$ cat config.mk
export PLATFORM = asap7
export DESIGN_NAME = bcd_to_binary_flat
export DESIGN_NICKNAME = d
export VERILOG_FILES = /design/src/rtl/bcd_to_binary_pkg.sv /design/src/rtl/bcd_to_binary_if.sv /design/src/rtl/bcd_shift_adjust.sv /design/src/rtl/bcd_to_binary.sv /design/src/flat_wrapper.sv
export SDC_FILE = /design/constraint.sdc
export NUM_CORES = 1
export LEC_CHECK = 0
export ABC_AREA = 1
export BUFFER_PORTS_ARGS = -buffer_cell BUFx2_ASAP7_75t_R
export CORE_ASPECT_RATIO = 0.7
export CORE_UTILIZATION = 55
export CORNER = BC
export DETAILED_ROUTE_END_ITERATION = 6
export GPL_TIMING_DRIVEN = 0
export PLACE_DENSITY_LB_ADDON = 0.05
export SLEW_MARGIN = 20
export SYNTH_ARGS = -nofsm -noshare
export SYNTH_HDL_FRONTEND = slang
export SYNTH_SLANG_ARGS = --single-unit
$ cat constraint.sdc
# times in ps, capacitances in fF
create_clock -name clk -period 180 [get_ports clk]
set_input_delay 36 -clock clk [delete_from_list [all_inputs] [get_ports clk]]
set_output_delay 36 -clock clk [all_outputs]
set_load 5 [all_outputs]
$ cat src/rtl/bcd_to_binary_pkg.sv
// Shared scoreboard definitions: BCD digit constants, the converter state
// encoding and the per-digit correction used by reverse double-dabble.
package bcd_to_binary_pkg;

  localparam int DIGIT_W = 4;
  localparam int OUT_W   = 8;
  localparam logic [DIGIT_W-1:0] BCD_MAX = 4'd9;

  typedef enum logic [1:0] {
    IDLE,
    SHIFT,
    DONE,
    DONE_ERR
  } state_t;

  // A field that reached 8 after a right shift held a borrowed ten; remove the 3 excess.
  function automatic logic [DIGIT_W-1:0] adjust_digit(input logic [DIGIT_W-1:0] d);
    return (d >= 4'd8) ? (d - 4'd3) : d;
  endfunction

endpackage

$ cat src/rtl/bcd_to_binary_if.sv
// Start/busy/done handshake and data bus of the BCD-to-binary converter.
interface bcd_to_binary_if #(
  parameter int OUT_W = bcd_to_binary_pkg::OUT_W
);
  logic             start;
  logic [3:0]       hundreds_in;
  logic [3:0]       tens_in;
  logic [3:0]       ones_in;
  logic             busy;
  logic             done;
  logic [OUT_W-1:0] binary_out;
  logic             overflow;
  logic             error;

  modport master (
    output start, hundreds_in, tens_in, ones_in,
    input  busy, done, binary_out, overflow, error
  );

  modport slave (
    input  start, hundreds_in, tens_in, ones_in,
    output busy, done, binary_out, overflow, error
  );
endinterface

$ cat src/rtl/bcd_shift_adjust.sv
// One reverse double-dabble step: shift the whole register right by one,
// then correct every BCD field that landed at 8 or above.
module bcd_shift_adjust
  import bcd_to_binary_pkg::*;
#(
  parameter  int DIGITS = 3,
  parameter  int WORK_W = 10,
  localparam int REG_W  = DIGIT_W * DIGITS + WORK_W
) (
  input  logic [REG_W-1:0] i_shift,
  output logic [REG_W-1:0] o_shift
);

  logic [REG_W-1:0] w_shifted;

  assign w_shifted = i_shift >> 1;

  // The binary work field only collects bits; no correction applies there.
  assign o_shift[WORK_W-1:0] = w_shifted[WORK_W-1:0];

  for (genvar d = 0; d < DIGITS; d++) begin : g_digit
    assign o_shift[WORK_W + DIGIT_W*d +: DIGIT_W] =
      adjust_digit(w_shifted[WORK_W + DIGIT_W*d +: DIGIT_W]);
  end

endmodule

$ cat src/rtl/bcd_to_binary.sv
// Sequential three-digit BCD to 8-bit binary converter (reverse double-dabble),
// one shift per clock, with saturation on overflow and a bad-digit error path.
module bcd_to_binary #(
  parameter int DIGITS = 3,
  parameter int WORK_W = 10,
  parameter int OUT_W  = bcd_to_binary_pkg::OUT_W
) (
  input  logic            clk,
  input  logic            rst_n,
  bcd_to_binary_if.slave  bus
);
  import bcd_to_binary_pkg::*;

  localparam int REG_W = DIGIT_W * DIGITS + WORK_W;
  localparam int CNT_W = $clog2(WORK_W + 1);

  state_t             r_state;
  logic [REG_W-1:0]   r_shift;
  logic [CNT_W-1:0]   r_cnt;
  logic               r_busy;
  logic               r_done;
  logic [OUT_W-1:0]   r_binary;
  logic               r_overflow;
  logic               r_error;

  logic [DIGIT_W*DIGITS-1:0] w_digits;
  logic                      w_digit_err;
  logic [REG_W-1:0]          w_next_shift;
  logic [WORK_W-1:0]         w_bin;
  logic                      w_ovf;

  assign w_digits    = {bus.hundreds_in, bus.tens_in, bus.ones_in};
  assign w_digit_err = (bus.hundreds_in > BCD_MAX) || (bus.tens_in > BCD_MAX) ||
                       (bus.ones_in > BCD_MAX);

  assign w_bin = r_shift[WORK_W-1:0];
  assign w_ovf = (w_bin > WORK_W'({OUT_W{1'b1}}));

  bcd_shift_adjust #(
    .DIGITS (DIGITS),
    .WORK_W (WORK_W)
  ) u_shift_adjust (
    .i_shift (r_shift),
    .o_shift (w_next_shift)
  );

  // NOTE: sequential state uses non-blocking assignments so every register
  // samples pre-edge values; blocking here would create order-dependent races.
  always_ff @(posedge clk or negedge rst_n) begin
    if (!rst_n) begin
      r_state    <= IDLE;
      r_shift    <= '0;
      r_cnt      <= '0;
      r_busy     <= 1'b0;
      r_done     <= 1'b0;
      r_binary   <= '0;
      r_overflow <= 1'b0;
      r_error    <= 1'b0;
    end else begin
      case (r_state)
        IDLE: begin
          r_done <= 1'b0;
          if (bus.start) begin
            r_shift <= {w_digits, {WORK_W{1'b0}}};
            r_cnt   <= '0;
            r_busy  <= 1'b1;
            r_state <= w_digit_err ? DONE_ERR : SHIFT;
          end
        end
        SHIFT: begin
          r_shift <= w_next_shift;
          r_cnt   <= r_cnt + 1'b1;
          if (r_cnt == CNT_W'(WORK_W - 1)) r_state <= DONE;
        end
        DONE: begin
          r_binary   <= w_ovf ? {OUT_W{1'b1}} : w_bin[OUT_W-1:0];
          r_overflow <= w_ovf;
          r_error    <= 1'b0;
          r_done     <= 1'b1;
          r_busy     <= 1'b0;
          r_state    <= IDLE;
        end
        DONE_ERR: begin
          r_binary   <= '0;
          r_overflow <= 1'b0;
          r_error    <= 1'b1;
          r_done     <= 1'b1;
          r_busy     <= 1'b0;
          r_state    <= IDLE;
        end
        default: r_state <= IDLE;
      endcase
    end
  end

  assign bus.busy       = r_busy;
  assign bus.done       = r_done;
  assign bus.binary_out = r_binary;
  assign bus.overflow   = r_overflow;
  assign bus.error      = r_error;

endmodule
$ cat src/flat_wrapper.sv
// flat-port wrapper written by rule: the top's interface ports become plain ports
module bcd_to_binary_flat import bcd_to_binary_pkg::*;
#(
  parameter int DIGITS = 3,
  parameter int WORK_W = 10,
  parameter int OUT_W  = bcd_to_binary_pkg::OUT_W
)
  (clk, rst_n, bus_start, bus_hundreds_in, bus_tens_in, bus_ones_in, bus_busy, bus_done, bus_binary_out, bus_overflow, bus_error);
  bcd_to_binary_if #(.OUT_W(OUT_W)) bus_i ();
  input  logic clk;
  input  logic rst_n;
  input wire logic [$bits(bus_i.start)-1:0] bus_start;
  input wire logic [$bits(bus_i.hundreds_in)-1:0] bus_hundreds_in;
  input wire logic [$bits(bus_i.tens_in)-1:0] bus_tens_in;
  input wire logic [$bits(bus_i.ones_in)-1:0] bus_ones_in;
  output wire logic [$bits(bus_i.busy)-1:0] bus_busy;
  output wire logic [$bits(bus_i.done)-1:0] bus_done;
  output wire logic [$bits(bus_i.binary_out)-1:0] bus_binary_out;
  output wire logic [$bits(bus_i.overflow)-1:0] bus_overflow;
  output wire logic [$bits(bus_i.error)-1:0] bus_error;
  assign bus_i.start = bus_start;
  assign bus_i.hundreds_in = bus_hundreds_in;
  assign bus_i.tens_in = bus_tens_in;
  assign bus_i.ones_in = bus_ones_in;
  assign bus_busy = bus_i.busy;
  assign bus_done = bus_i.done;
  assign bus_binary_out = bus_i.binary_out;
  assign bus_overflow = bus_i.overflow;
  assign bus_error = bus_i.error;
  bcd_to_binary #(.DIGITS(DIGITS), .WORK_W(WORK_W), .OUT_W(OUT_W)) u_core (.clk(clk), .rst_n(rst_n), .bus(bus_i));
endmodule
==> impl_metrics.env, run 1 <==
export IMPL_status="finished clean"
export IMPL_critPathKind="reg -> reg"
export IMPL_wl_per_cell_um=1.665
export IMPL_drt_total_wl_um=521
export IMPL_cts_root_buf="BUFx2"
export IMPL_grt_overflow_total=0
export IMPL_cts_made_buffers=5
export IMPL_cellLeakagePower_uw=0.01497
export IMPL_tightestPinTransition_ps=126.3
export IMPL_drv_cap=0
export IMPL_vias_per_cell=6.230
export IMPL_place_congestion=0.4999
export IMPL_ys_warnings_count=1
export IMPL_syn_to_final_growth_pct=18.22
export IMPL_cts_resized_gates=0
export IMPL_ctsHoldBuffers=0
export IMPL_drive_above_1_share_pct=22.30
export IMPL_io_buffers=26
export IMPL_endpoint_kind="flop"
export IMPL_synth_seq_cells=40
export IMPL_ant_nets=0
export IMPL_cts_tree="built"
export IMPL_cp_max_fo=10
export IMPL_crit_family="buffers and inverters"
export IMPL_slowest_delay_ps=45
export IMPL_hold_ws_ps=5.281
export IMPL_drv_slew=0
export IMPL_rsz0062_at_grt="no"
export IMPL_grt_pass1_wl_um=862
export IMPL_drtIter0Drc=63
export IMPL_cp_required_ps=206
export IMPL_avgSynthCellArea_um2=0.1568
export IMPL_diodes=0
export IMPL_grt_max_degree=41
export IMPL_final_period_utilization_pct=93.97
export IMPL_fin_skew_ps=3.917
export IMPL_num_vias=1950
export IMPL_syn_area_um2=30.74
export IMPL_yosysSeqAreaShare_pct=49.34
export IMPL_drc=0
export IMPL_insertion_delay_ps=40
export IMPL_die_h_um=8.254
export IMPL_drt_pre_antenna_iters=3
export IMPL_htreeDepth=2
export IMPL_rows=22
export IMPL_clk_path_buf_depth=2
export IMPL_nFillCells=274
export IMPL_fin_nets=283
export IMPL_fin_setup_tns_ps=0
export IMPL_dieArea_um2=90.25
export IMPL_setup_viol=0
export IMPL_dieWidth_um=10.93
export IMPL_place_hpwl_um=394.3
export IMPL_clock_fmax_ghz=5.912
export IMPL_grt_util_all_layers_pct=7.491
export IMPL_worst_path_most_repeated_cell="BUFx4f"
export IMPL_multi_input_area_um2=13.17
export IMPL_cts_setup_buffers=0
export IMPL_peakVddDrop_uv=16780
export IMPL_crit_path_top_delay_cell="DFFASRHQNx1"
export IMPL_hold_class="in -> reg"
export IMPL_grt_pass1_vias=1862
export IMPL_synth_cell_types=27
export IMPL_cts_sinks=40
export IMPL_synthCells=196
export IMPL_crit_arrival_ps=195
export IMPL_ff_latch_area_um2=15.16
export IMPL_crit_buf_inv=4
export IMPL_ios=27
export IMPL_power_per_cell_area_nw_per_um2=48570
export IMPL_cp_start_kind="flop"
export IMPL_coreArea_um2=52.60
export IMPL_period_needed_ps=169.2
export IMPL_finalHoldViolCount=0
export IMPL_initial_core_util_pct=58.43
export IMPL_path_clk_slew_ps=29
export IMPL_max_slew_margin_pct=60.52
export IMPL_crit_chain="BUFx4f > INVx3 > NAND2x1 > BUFx4f > BUFx4f > OAI22x1"
[state kept, by name, indices dropped and copies added, names as in the netlist]
register,cells
u_core.bus.binary_out,8
u_core.bus.busy,1
u_core.bus.done,1
u_core.bus.error,1
u_core.bus.overflow,1
u_core.r_cnt,4
u_core.r_shift,22
u_core.r_state,2
[placed cells by master (no fill, tap or decap)]
| cell | count |
|---|---|
| DFFASRHQNx1 | 40 |
| TIEHIx1 | 40 |
| BUFx2 | 32 |
| INVx1 | 29 |
| OAI21x1 | 26 |
| NAND2x1 | 18 |
| AOI21x1 | 16 |
| NOR2x1 | 12 |
| OAI22x1 | 12 |
| AO21x1 | 7 |
| AND2x2 | 5 |
| BUFx4f | 4 |
| XOR2x2 | 4 |
| NAND3x1 | 3 |
| INVx3 | 2 |
| BUFx3 | 2 |
| NAND2x2 | 2 |
| NOR2x2 | 2 |
| OA21x2 | 2 |
| INVx5 | 2 |
| AOI221x1 | 2 |
| BUFx6f | 1 |
| AO22x1 | 1 |
| NOR3x1 | 1 |
| INVx2 | 1 |
| AOI22x1 | 1 |
| AND3x1 | 1 |
| BUFx8 | 1 |
[worst reg2reg max path, stage delays in order (launching register included)]
cell and delay [ps]:
DFFASRHQNx1 45, BUFx4f 20, INVx3 13, NAND2x1 11, BUFx4f 23, BUFx4f 26, OAI22x1 18
[worst paths after layout]
kind	start	endpoint	slack, ps	cells past startpoint
setup / recovery	u_core.r_state[0]	u_core.r_shift[7]	11	6
hold / removal	bus_hundreds_in[3]	u_core.r_shift[21]	5	2
setup reg to reg	u_core.r_state[0]	u_core.r_shift[7]	11	6
hold reg to reg	u_core.r_shift[9]	u_core.r_shift[8]	40	1
max in group asynchronous	rst_n	u_core.r_shift[16]	139	1
min in group asynchronous	rst_n	u_core.bus.binary_out[6]	15	1
[cells by family (layout without fill, tap and decap cells)]
group	count (synthesis)	after routing	synth area share (%)
compound gates	67	67	26.52
xor+xnor	4	4	2.087
buf+inv	40	74	7.685
flops	40	40	49.34
other cells	1	40	0.1423
simple gates	44	44	14.23
[cell usage after synthesis]
master	number	area share, %
AND2x2	5	1.4
AND3x1	1	0.28
AO21x1	7	2.0
AO22x1	1	0.43
AOI21x1	16	6.1
AOI221x1	2	1.3
AOI22x1	1	0.47
BUFx2	1	0.24
BUFx3	2	0.57
BUFx4f	4	1.5
BUFx6f	1	0.47
DFFASRHQNx1	40	49
INVx1	29	4.1
INVx2	1	0.19
INVx3	1	0.24
INVx5	1	0.33
NAND2x1	18	5.1
NAND2x2	2	0.95
NAND3x1	3	1.6
NOR2x1	12	3.4
NOR2x2	2	0.95
NOR3x1	1	0.52
OA21x2	2	0.66
OAI21x1	26	9.9
OAI22x1	12	5.7
TIEHIx1	1	0.14
XOR2x2	4	2.1
[area by class of cell]
| cell class | instances | area share (%) |
|---|---|---|
| Buffer | 8 | 2.368 |
| Clock buffer | 6 | 1.485 |
| Clock inverter | 2 | 0.4815 |
| Inverter | 32 | 4.133 |
| Multi-Input combinational cell | 115 | 36.24 |
| Sequential cell | 40 | 41.73 |
| Tap cell | 44 | 3.531 |
| Tie cell | 40 | 4.815 |
| Timing Repair Buffer | 26 | 5.217 |
[per-layer routing]
layer / part of all wire, % / global-route usage (%) / routed length [um] / vias up
M7: 0 / 0 / 0 / -
M6: 0 / 0 / 0 / 0
M5: 4.0 / 2.669 / 21 / 0
M4: 8.4 / 2.116 / 44 / 24
M3: 46 / 13.60 / 238 / 115
M2: 41 / 18.48 / 216 / 1071
M1: - / - / - / 740
[power by group]
group          switching (uW)  leakage, uW  internal (uW)  total (uW)
Combinational             613       0.0101            356         968
Clock                     117     0.000500           70.7         187
Sequential                122      0.00441            487         609
[metrics by stage]
step                total power, uW  cell area, um2  instances  worst slack (ps)  util, %
global route                   1829           36.33        313             4.682    69.07
CTS                            1771           36.33        313             11.20    69.07
detailed placement             1589           35.62        305             18.04    67.71
finish                         1765           36.33        313             10.85    69.07
global placement               1577           35.62        305             19.46    67.71
floorplan                      1446           32.44        235             29.75        -
Power figures use the tool's default switching activity.
==> inputs of run 2 (changes only) <==
--- a/config.mk
+++ b/config.mk
@@ -6,12 +6,13 @@
 export NUM_CORES = 1
 export LEC_CHECK = 0
 export ABC_AREA = 1
-export BUFFER_PORTS_ARGS = -buffer_cell BUFx2_ASAP7_75t_R
+export CAP_MARGIN = 20
 export CORE_ASPECT_RATIO = 0.7
 export CORE_UTILIZATION = 55
 export CORNER = BC
 export DETAILED_ROUTE_END_ITERATION = 6
-export GPL_TIMING_DRIVEN = 0
+export DONT_BUFFER_PORTS = 1
+export GPL_TIMING_DRIVEN = 1
 export PLACE_DENSITY_LB_ADDON = 0.05
 export SLEW_MARGIN = 20
 export SYNTH_ARGS = -nofsm -noshare
==> impl_metrics.env, run 2 (same netlist as run 1, synthesis figures left out) <==
export IMPL_crit_path_top_delay_cell="DFFASRHQNx1"
export IMPL_p_sw_share_pct=48.13
export IMPL_rsz0062_at_grt="no"
export IMPL_htreeDepth=2
export IMPL_max_slew_margin_pct=60.07
export IMPL_grtUsagem4_pct=2.778
export IMPL_fin_nets=272
export IMPL_switching_power_uw=841.6
export IMPL_hold_class="in -> reg"
export IMPL_clk_path_buf_depth=2
export IMPL_tightestPinTransition_ps=127.8
export IMPL_path_clk_slew_ps=29
export IMPL_status="finished clean"
export IMPL_grt_pass1_vias=1787
export IMPL_setup_viol=0
export IMPL_period_needed_ps=166.1
export IMPL_diodes=0
export IMPL_busiest_layer="M2"
export IMPL_num_vias=1928
export IMPL_initial_core_util_pct=58.43
export IMPL_cellLeakagePower_uw=0.01458
export IMPL_fin_skew_ps=3.569
export IMPL_drc=0
export IMPL_peakVddDrop_uv=17820
export IMPL_cts_root_buf="BUFx2"
export IMPL_crit_chain="BUFx6f > INVx5 > NOR2x1 > BUFx3 > OAI21x1 > OAI21x1 > NAND2x1"
export IMPL_coreArea_um2=52.60
export IMPL_cp_start_kind="flop"
export IMPL_clock_fmax_ghz=6.022
export IMPL_use_m2_pct=18.87
export IMPL_cts_tree="built"
export IMPL_p_int_uw=907.0
export IMPL_rows=22
export IMPL_vias_per_cell=6.384
export IMPL_grt_pass1_wl_um=878
export IMPL_drtIter0Drc=84
export IMPL_cts_sinks=40
export IMPL_cts_resized_gates=0
export IMPL_utilization_pct=67.54
export IMPL_power_frac_comb_pct=53.5
export IMPL_ios=27
export IMPL_place_congestion=0.5210
export IMPL_seqPwrFrac_pct=35.1
export IMPL_finalHoldViolCount=0
export IMPL_slowest_delay_ps=58
export IMPL_dieWidth_um=10.93
export IMPL_worst_path_most_repeated_cell="OAI21x1"
export IMPL_crit_arrival_ps=195
export IMPL_endpoint_kind="flop"
export IMPL_drive_above_1_share_pct=18.99
export IMPL_p_clk_share_pct=11.4
export IMPL_wl_per_cell_um=1.735
export IMPL_power_per_cell_area_nw_per_um2=49210
export IMPL_syn_to_final_growth_pct=15.61
export IMPL_grt_util_all_layers_pct=7.586
export IMPL_final_period_utilization_pct=92.25
export IMPL_io_buffers=0
export IMPL_ant_nets=0
export IMPL_place_hpwl_um=396.3
export IMPL_die_h_um=8.254
export IMPL_drv_slew=0
export IMPL_max_flop_register="u_core.r_shift"
export IMPL_insertion_delay_ps=40
export IMPL_cp_required_ps=209
export IMPL_cp_max_fo=6
export IMPL_m3_usage_pct=13.74
export IMPL_grt_overflow_total=0
export IMPL_cts_made_buffers=5
export IMPL_drt_total_wl_um=524
export IMPL_drt_pre_antenna_iters=2
export IMPL_critPathKind="reg -> reg"
export IMPL_grt_max_degree=41
export IMPL_final_cell_mix="DFFASRHQNx1, TIEHIx1, INVx1"
export IMPL_largest_reg_flops=22
export IMPL_dieArea_um2=90.25
export IMPL_fin_setup_tns_ps=0
export IMPL_drv_cap=0
## run 2: cell types whose count changed in the layout (fill, tap and decap cells not counted)
cell,previous run,this run
INVx4,0,1
BUFx3,2,11
BUFx2,32,16
BUFx12,0,1
BUFx4f,4,0
BUFx8,1,0
INVx5,2,1
## run 2: timing repair
item                                    CTS  global route
hold buffers                             11             0
hold endpoints to repair                 50             0
endpoints found under the setup margin    2             0
setup buffers                             1             0
## run 2: worst max-delay path: cells and delay by family, from the launching register on
kind | cells | cell delay (ps)
DFF | 1 | 58
buffers and inverters | 3 | 54
and+or+nand+nor | 2 | 24
AOI/OAI and AO/OA | 2 | 17
## run 2: layer usage
metal,routed length (um),part of all wire [%]
M2,204,39
M3,236,45
M4,62,12
M5,19,3.6
M6,0,0
M7,0,0
## run 2: layout make-up
| cell class | instances | area (um2) |
|---|---|---|
| clock inverters | 2 | 0.1604 |
| tie cells | 40 | 1.750 |
| repair buffers | 23 | 1.910 |
| fillers | 308 | 17.07 |
| multi-input cells | 115 | 13.17 |
| well taps | 44 | 1.283 |
| clock buffers | 6 | 0.5978 |
| flip-flops and latches | 40 | 15.16 |
| inverters | 32 | 1.502 |
## run 2: power groups by stage
stage | Combinational (uW) | Clock (uW) | Sequential (uW)
floorplan | 841 | 0 | 605
finish | 935 | 200 | 614
detailed placement | 907 | 0 | 632
CTS | 939 | 203 | 615
global route | 979 | 211 | 622
global placement | 896 | 0 | 629
## run 2: final timing paths
path                                    from                       end  slack, ps  cells past startpoint
hold reg to reg            u_core.r_shift[0]  u_core.bus.binary_out[0]         40                      1
setup reg to reg           u_core.r_state[1]        u_core.r_shift[12]         14                      7
min in group asynchronous              rst_n  u_core.bus.binary_out[7]         15                      1
hold / removal                bus_tens_in[2]        u_core.r_shift[16]          3                      4
setup / recovery           u_core.r_state[1]        u_core.r_shift[12]         14                      7
max in group asynchronous              rst_n        u_core.r_shift[11]        137                      1
## run 2: stage by stage
step                      power [uW]  hold slack (ps)  instances  worst slack (ps)  instance area (um2)
after global placement          1524            19.93        282             4.686                33.83
after CTS                       1757            3.174        302             13.99                35.53
after floorplan                 1446            19.10        235             29.75                32.44
after detailed placement        1539            19.67        282             1.835                33.83
final                           1749            3.211        302             13.95                35.53
after global routing            1812            2.670        302             7.605                35.53
==> inputs of run 3 (changes only) <==
--- a/config.mk
+++ b/config.mk
@@ -6,14 +6,14 @@
 export NUM_CORES = 1
 export LEC_CHECK = 0
 export ABC_AREA = 1
-export CAP_MARGIN = 20
 export CORE_ASPECT_RATIO = 0.7
 export CORE_UTILIZATION = 55
 export CORNER = BC
+export CTS_CLUSTER_SIZE = 14
 export DETAILED_ROUTE_END_ITERATION = 6
 export DONT_BUFFER_PORTS = 1
 export GPL_TIMING_DRIVEN = 1
-export PLACE_DENSITY_LB_ADDON = 0.05
+export PLACE_DENSITY_LB_ADDON = 0.2
 export SLEW_MARGIN = 20
 export SYNTH_ARGS = -nofsm -noshare
 export SYNTH_HDL_FRONTEND = slang
==> impl_metrics.env, run 3 (same netlist as run 1, synthesis figures left out) <==
export IMPL_ant_nets=0
export IMPL_peakVddDrop_uv=16240
export IMPL_clk_path_buf_depth=2
export IMPL_dieWidth_um=10.93
export IMPL_ff2ff_setup_slack_ps=7
export IMPL_cp_required_ps=206
export IMPL_grt_util_all_layers_pct=7.328
export IMPL_drv_cap=0
export IMPL_drt_total_wl_um=503
export IMPL_coreArea_um2=52.60
export IMPL_syn_to_final_growth_pct=15.70
export IMPL_dieArea_um2=90.25
export IMPL_io_buffers=0
export IMPL_crit_arrival_ps=200
export IMPL_final_period_utilization_pct=96.33
export IMPL_fin_setup_tns_ps=0
export IMPL_path_clk_slew_ps=29
export IMPL_cts_root_buf="BUFx2"
export IMPL_drv_slew=0
export IMPL_wl_m3_um=216
export IMPL_placed_area_um2=33.85
export IMPL_insertion_delay_ps=40
export IMPL_endpoint_kind="flop"
export IMPL_die_h_um=8.254
export IMPL_largest_reg_flops=22
export IMPL_rsz0062_at_grt="no"
export IMPL_setup_viol=0
export IMPL_grt_max_degree=41
export IMPL_htreeDepth=2
export IMPL_diodes=0
export IMPL_finalHoldViolCount=0
export IMPL_place_congestion=0.5400
export IMPL_cts_made_buffers=5
export IMPL_stdcell_count=301
export IMPL_wl_m4_um=47
export IMPL_clock_fmax_ghz=5.767
export IMPL_hold_end="u_core.r_shift[16]"
export IMPL_wl_per_cell_um=1.671
export IMPL_cellLeakagePower_uw=0.01460
export IMPL_max_flop_register="u_core.r_shift"
export IMPL_period_needed_ps=173.4
export IMPL_fin_ws_ps=6.602
export IMPL_fin_nets=271
export IMPL_timing_rr_end="u_core.r_shift[14]"
export IMPL_drive_above_1_share_pct=19.07
export IMPL_cp_max_fo=7
export IMPL_whs_path_depth=4
export IMPL_hold_class="in -> reg"
export IMPL_grt_overflow_total=0
export IMPL_dp_slack_ps=11.79
export IMPL_ios=27
export IMPL_drc=0
export IMPL_drt_pre_antenna_iters=4
export IMPL_critPathKind="reg -> reg"
export IMPL_fin_area_um2=35.56
export IMPL_grt_pass1_wl_um=832
export IMPL_final_cell_mix="DFFASRHQNx1, TIEHIx1, INVx1"
export IMPL_r2r_cells=5
export IMPL_initial_core_util_pct=58.43
export IMPL_fin_skew_ps=3.765
export IMPL_max_slew_margin_pct=57.28
export IMPL_hold_start="bus_tens_in[2]"
export IMPL_power_per_cell_area_nw_per_um2=49230
export IMPL_cts_sinks=40
export IMPL_num_vias=1904
export IMPL_drtIter0Drc=41
export IMPL_vias_per_cell=6.326
export IMPL_place_hpwl_um=375.1
export IMPL_cts_tree="built"
export IMPL_top_layer="M5"
export IMPL_total_power_uw=1751
export IMPL_cp_start_kind="flop"
export IMPL_status="finished clean"
export IMPL_wl_m2_um=214
export IMPL_tightestPinTransition_ps=136.7
export IMPL_grt_pass1_vias=1733
export IMPL_r2r_start="u_core.r_state[0]"
export IMPL_rows=22
export IMPL_placed_cells=281
run 3: changes by cell type in the layout (fill, tap and decap cells not counted):
| cell | before | now |
|---|---|---|
| BUFx3 | 11 | 9 |
| NOR2x1 | 12 | 11 |
| BUFx6f | 1 | 2 |
| NOR2x2 | 2 | 3 |
run 3: critical path, cell delays in order, from the launching register on:
cell and delay [ps]:
DFFASRHQNx1 64, INVx3 16, OAI21x1 25, INVx2 14, BUFx3 23, OAI22x1 14
run 3: stage by stage:
step	hold slack [ps]	util (%)
6_report	1.689	67.60
3_3_place_gp	19.91	64.36
5_1_grt	0.9706	67.60
2_1_floorplan	19.10	-
3_5_place_dp	19.94	64.36
4_1_cts	1.733	67.32
run 3: layout make-up:
type                    instances  area (um2)
clock buffers                   6      0.5978
fillers                       275       17.04
tie cells                      40       1.750
repair buffers                 22       1.881
clock inverters                 2      0.1604
multi-input cells             115       13.22
well taps                      44       1.283
flip-flops and latches         40       15.16
inverters                      32       1.502
run 3: worst max path at each step:
stage,slack [ps],cells after the start,start,endpoint
after CTS,8,7,u_core.r_state[1],u_core.r_shift[12]
after global routing,0.4,5,u_core.r_state[0],u_core.r_shift[14]
after floorplan,30,6,u_core.r_state[0],u_core.r_shift[1]
after global placement,15,5,u_core.r_state[0],u_core.r_shift[14]
after detailed placement,12,7,u_core.r_state[1],u_core.r_shift[12]
final,7,5,u_core.r_state[0],u_core.r_shift[14]
run 3: where the power goes:
group	total, uW	internal (uW)	switching [uW]
Combinational	933	338	595
Sequential	618	487	131
Clock	200	82.2	117
run 3: what timing repair did:
action,CTS,global route
hold endpoints to repair,50,0
hold buffers,11,0
setup endpoints to repair,0,2
resized for setup,0,1
setup buffers,0,1
run 3: per-layer routing:
metal | vias to the layer above | global-route usage, %
M1 | 716 | -
M2 | 1051 | 19.20
M3 | 111 | 12.12
M4 | 26 | 2.249
M5 | 0 | 2.765
M6 | 0 | 0
M7 | - | 0
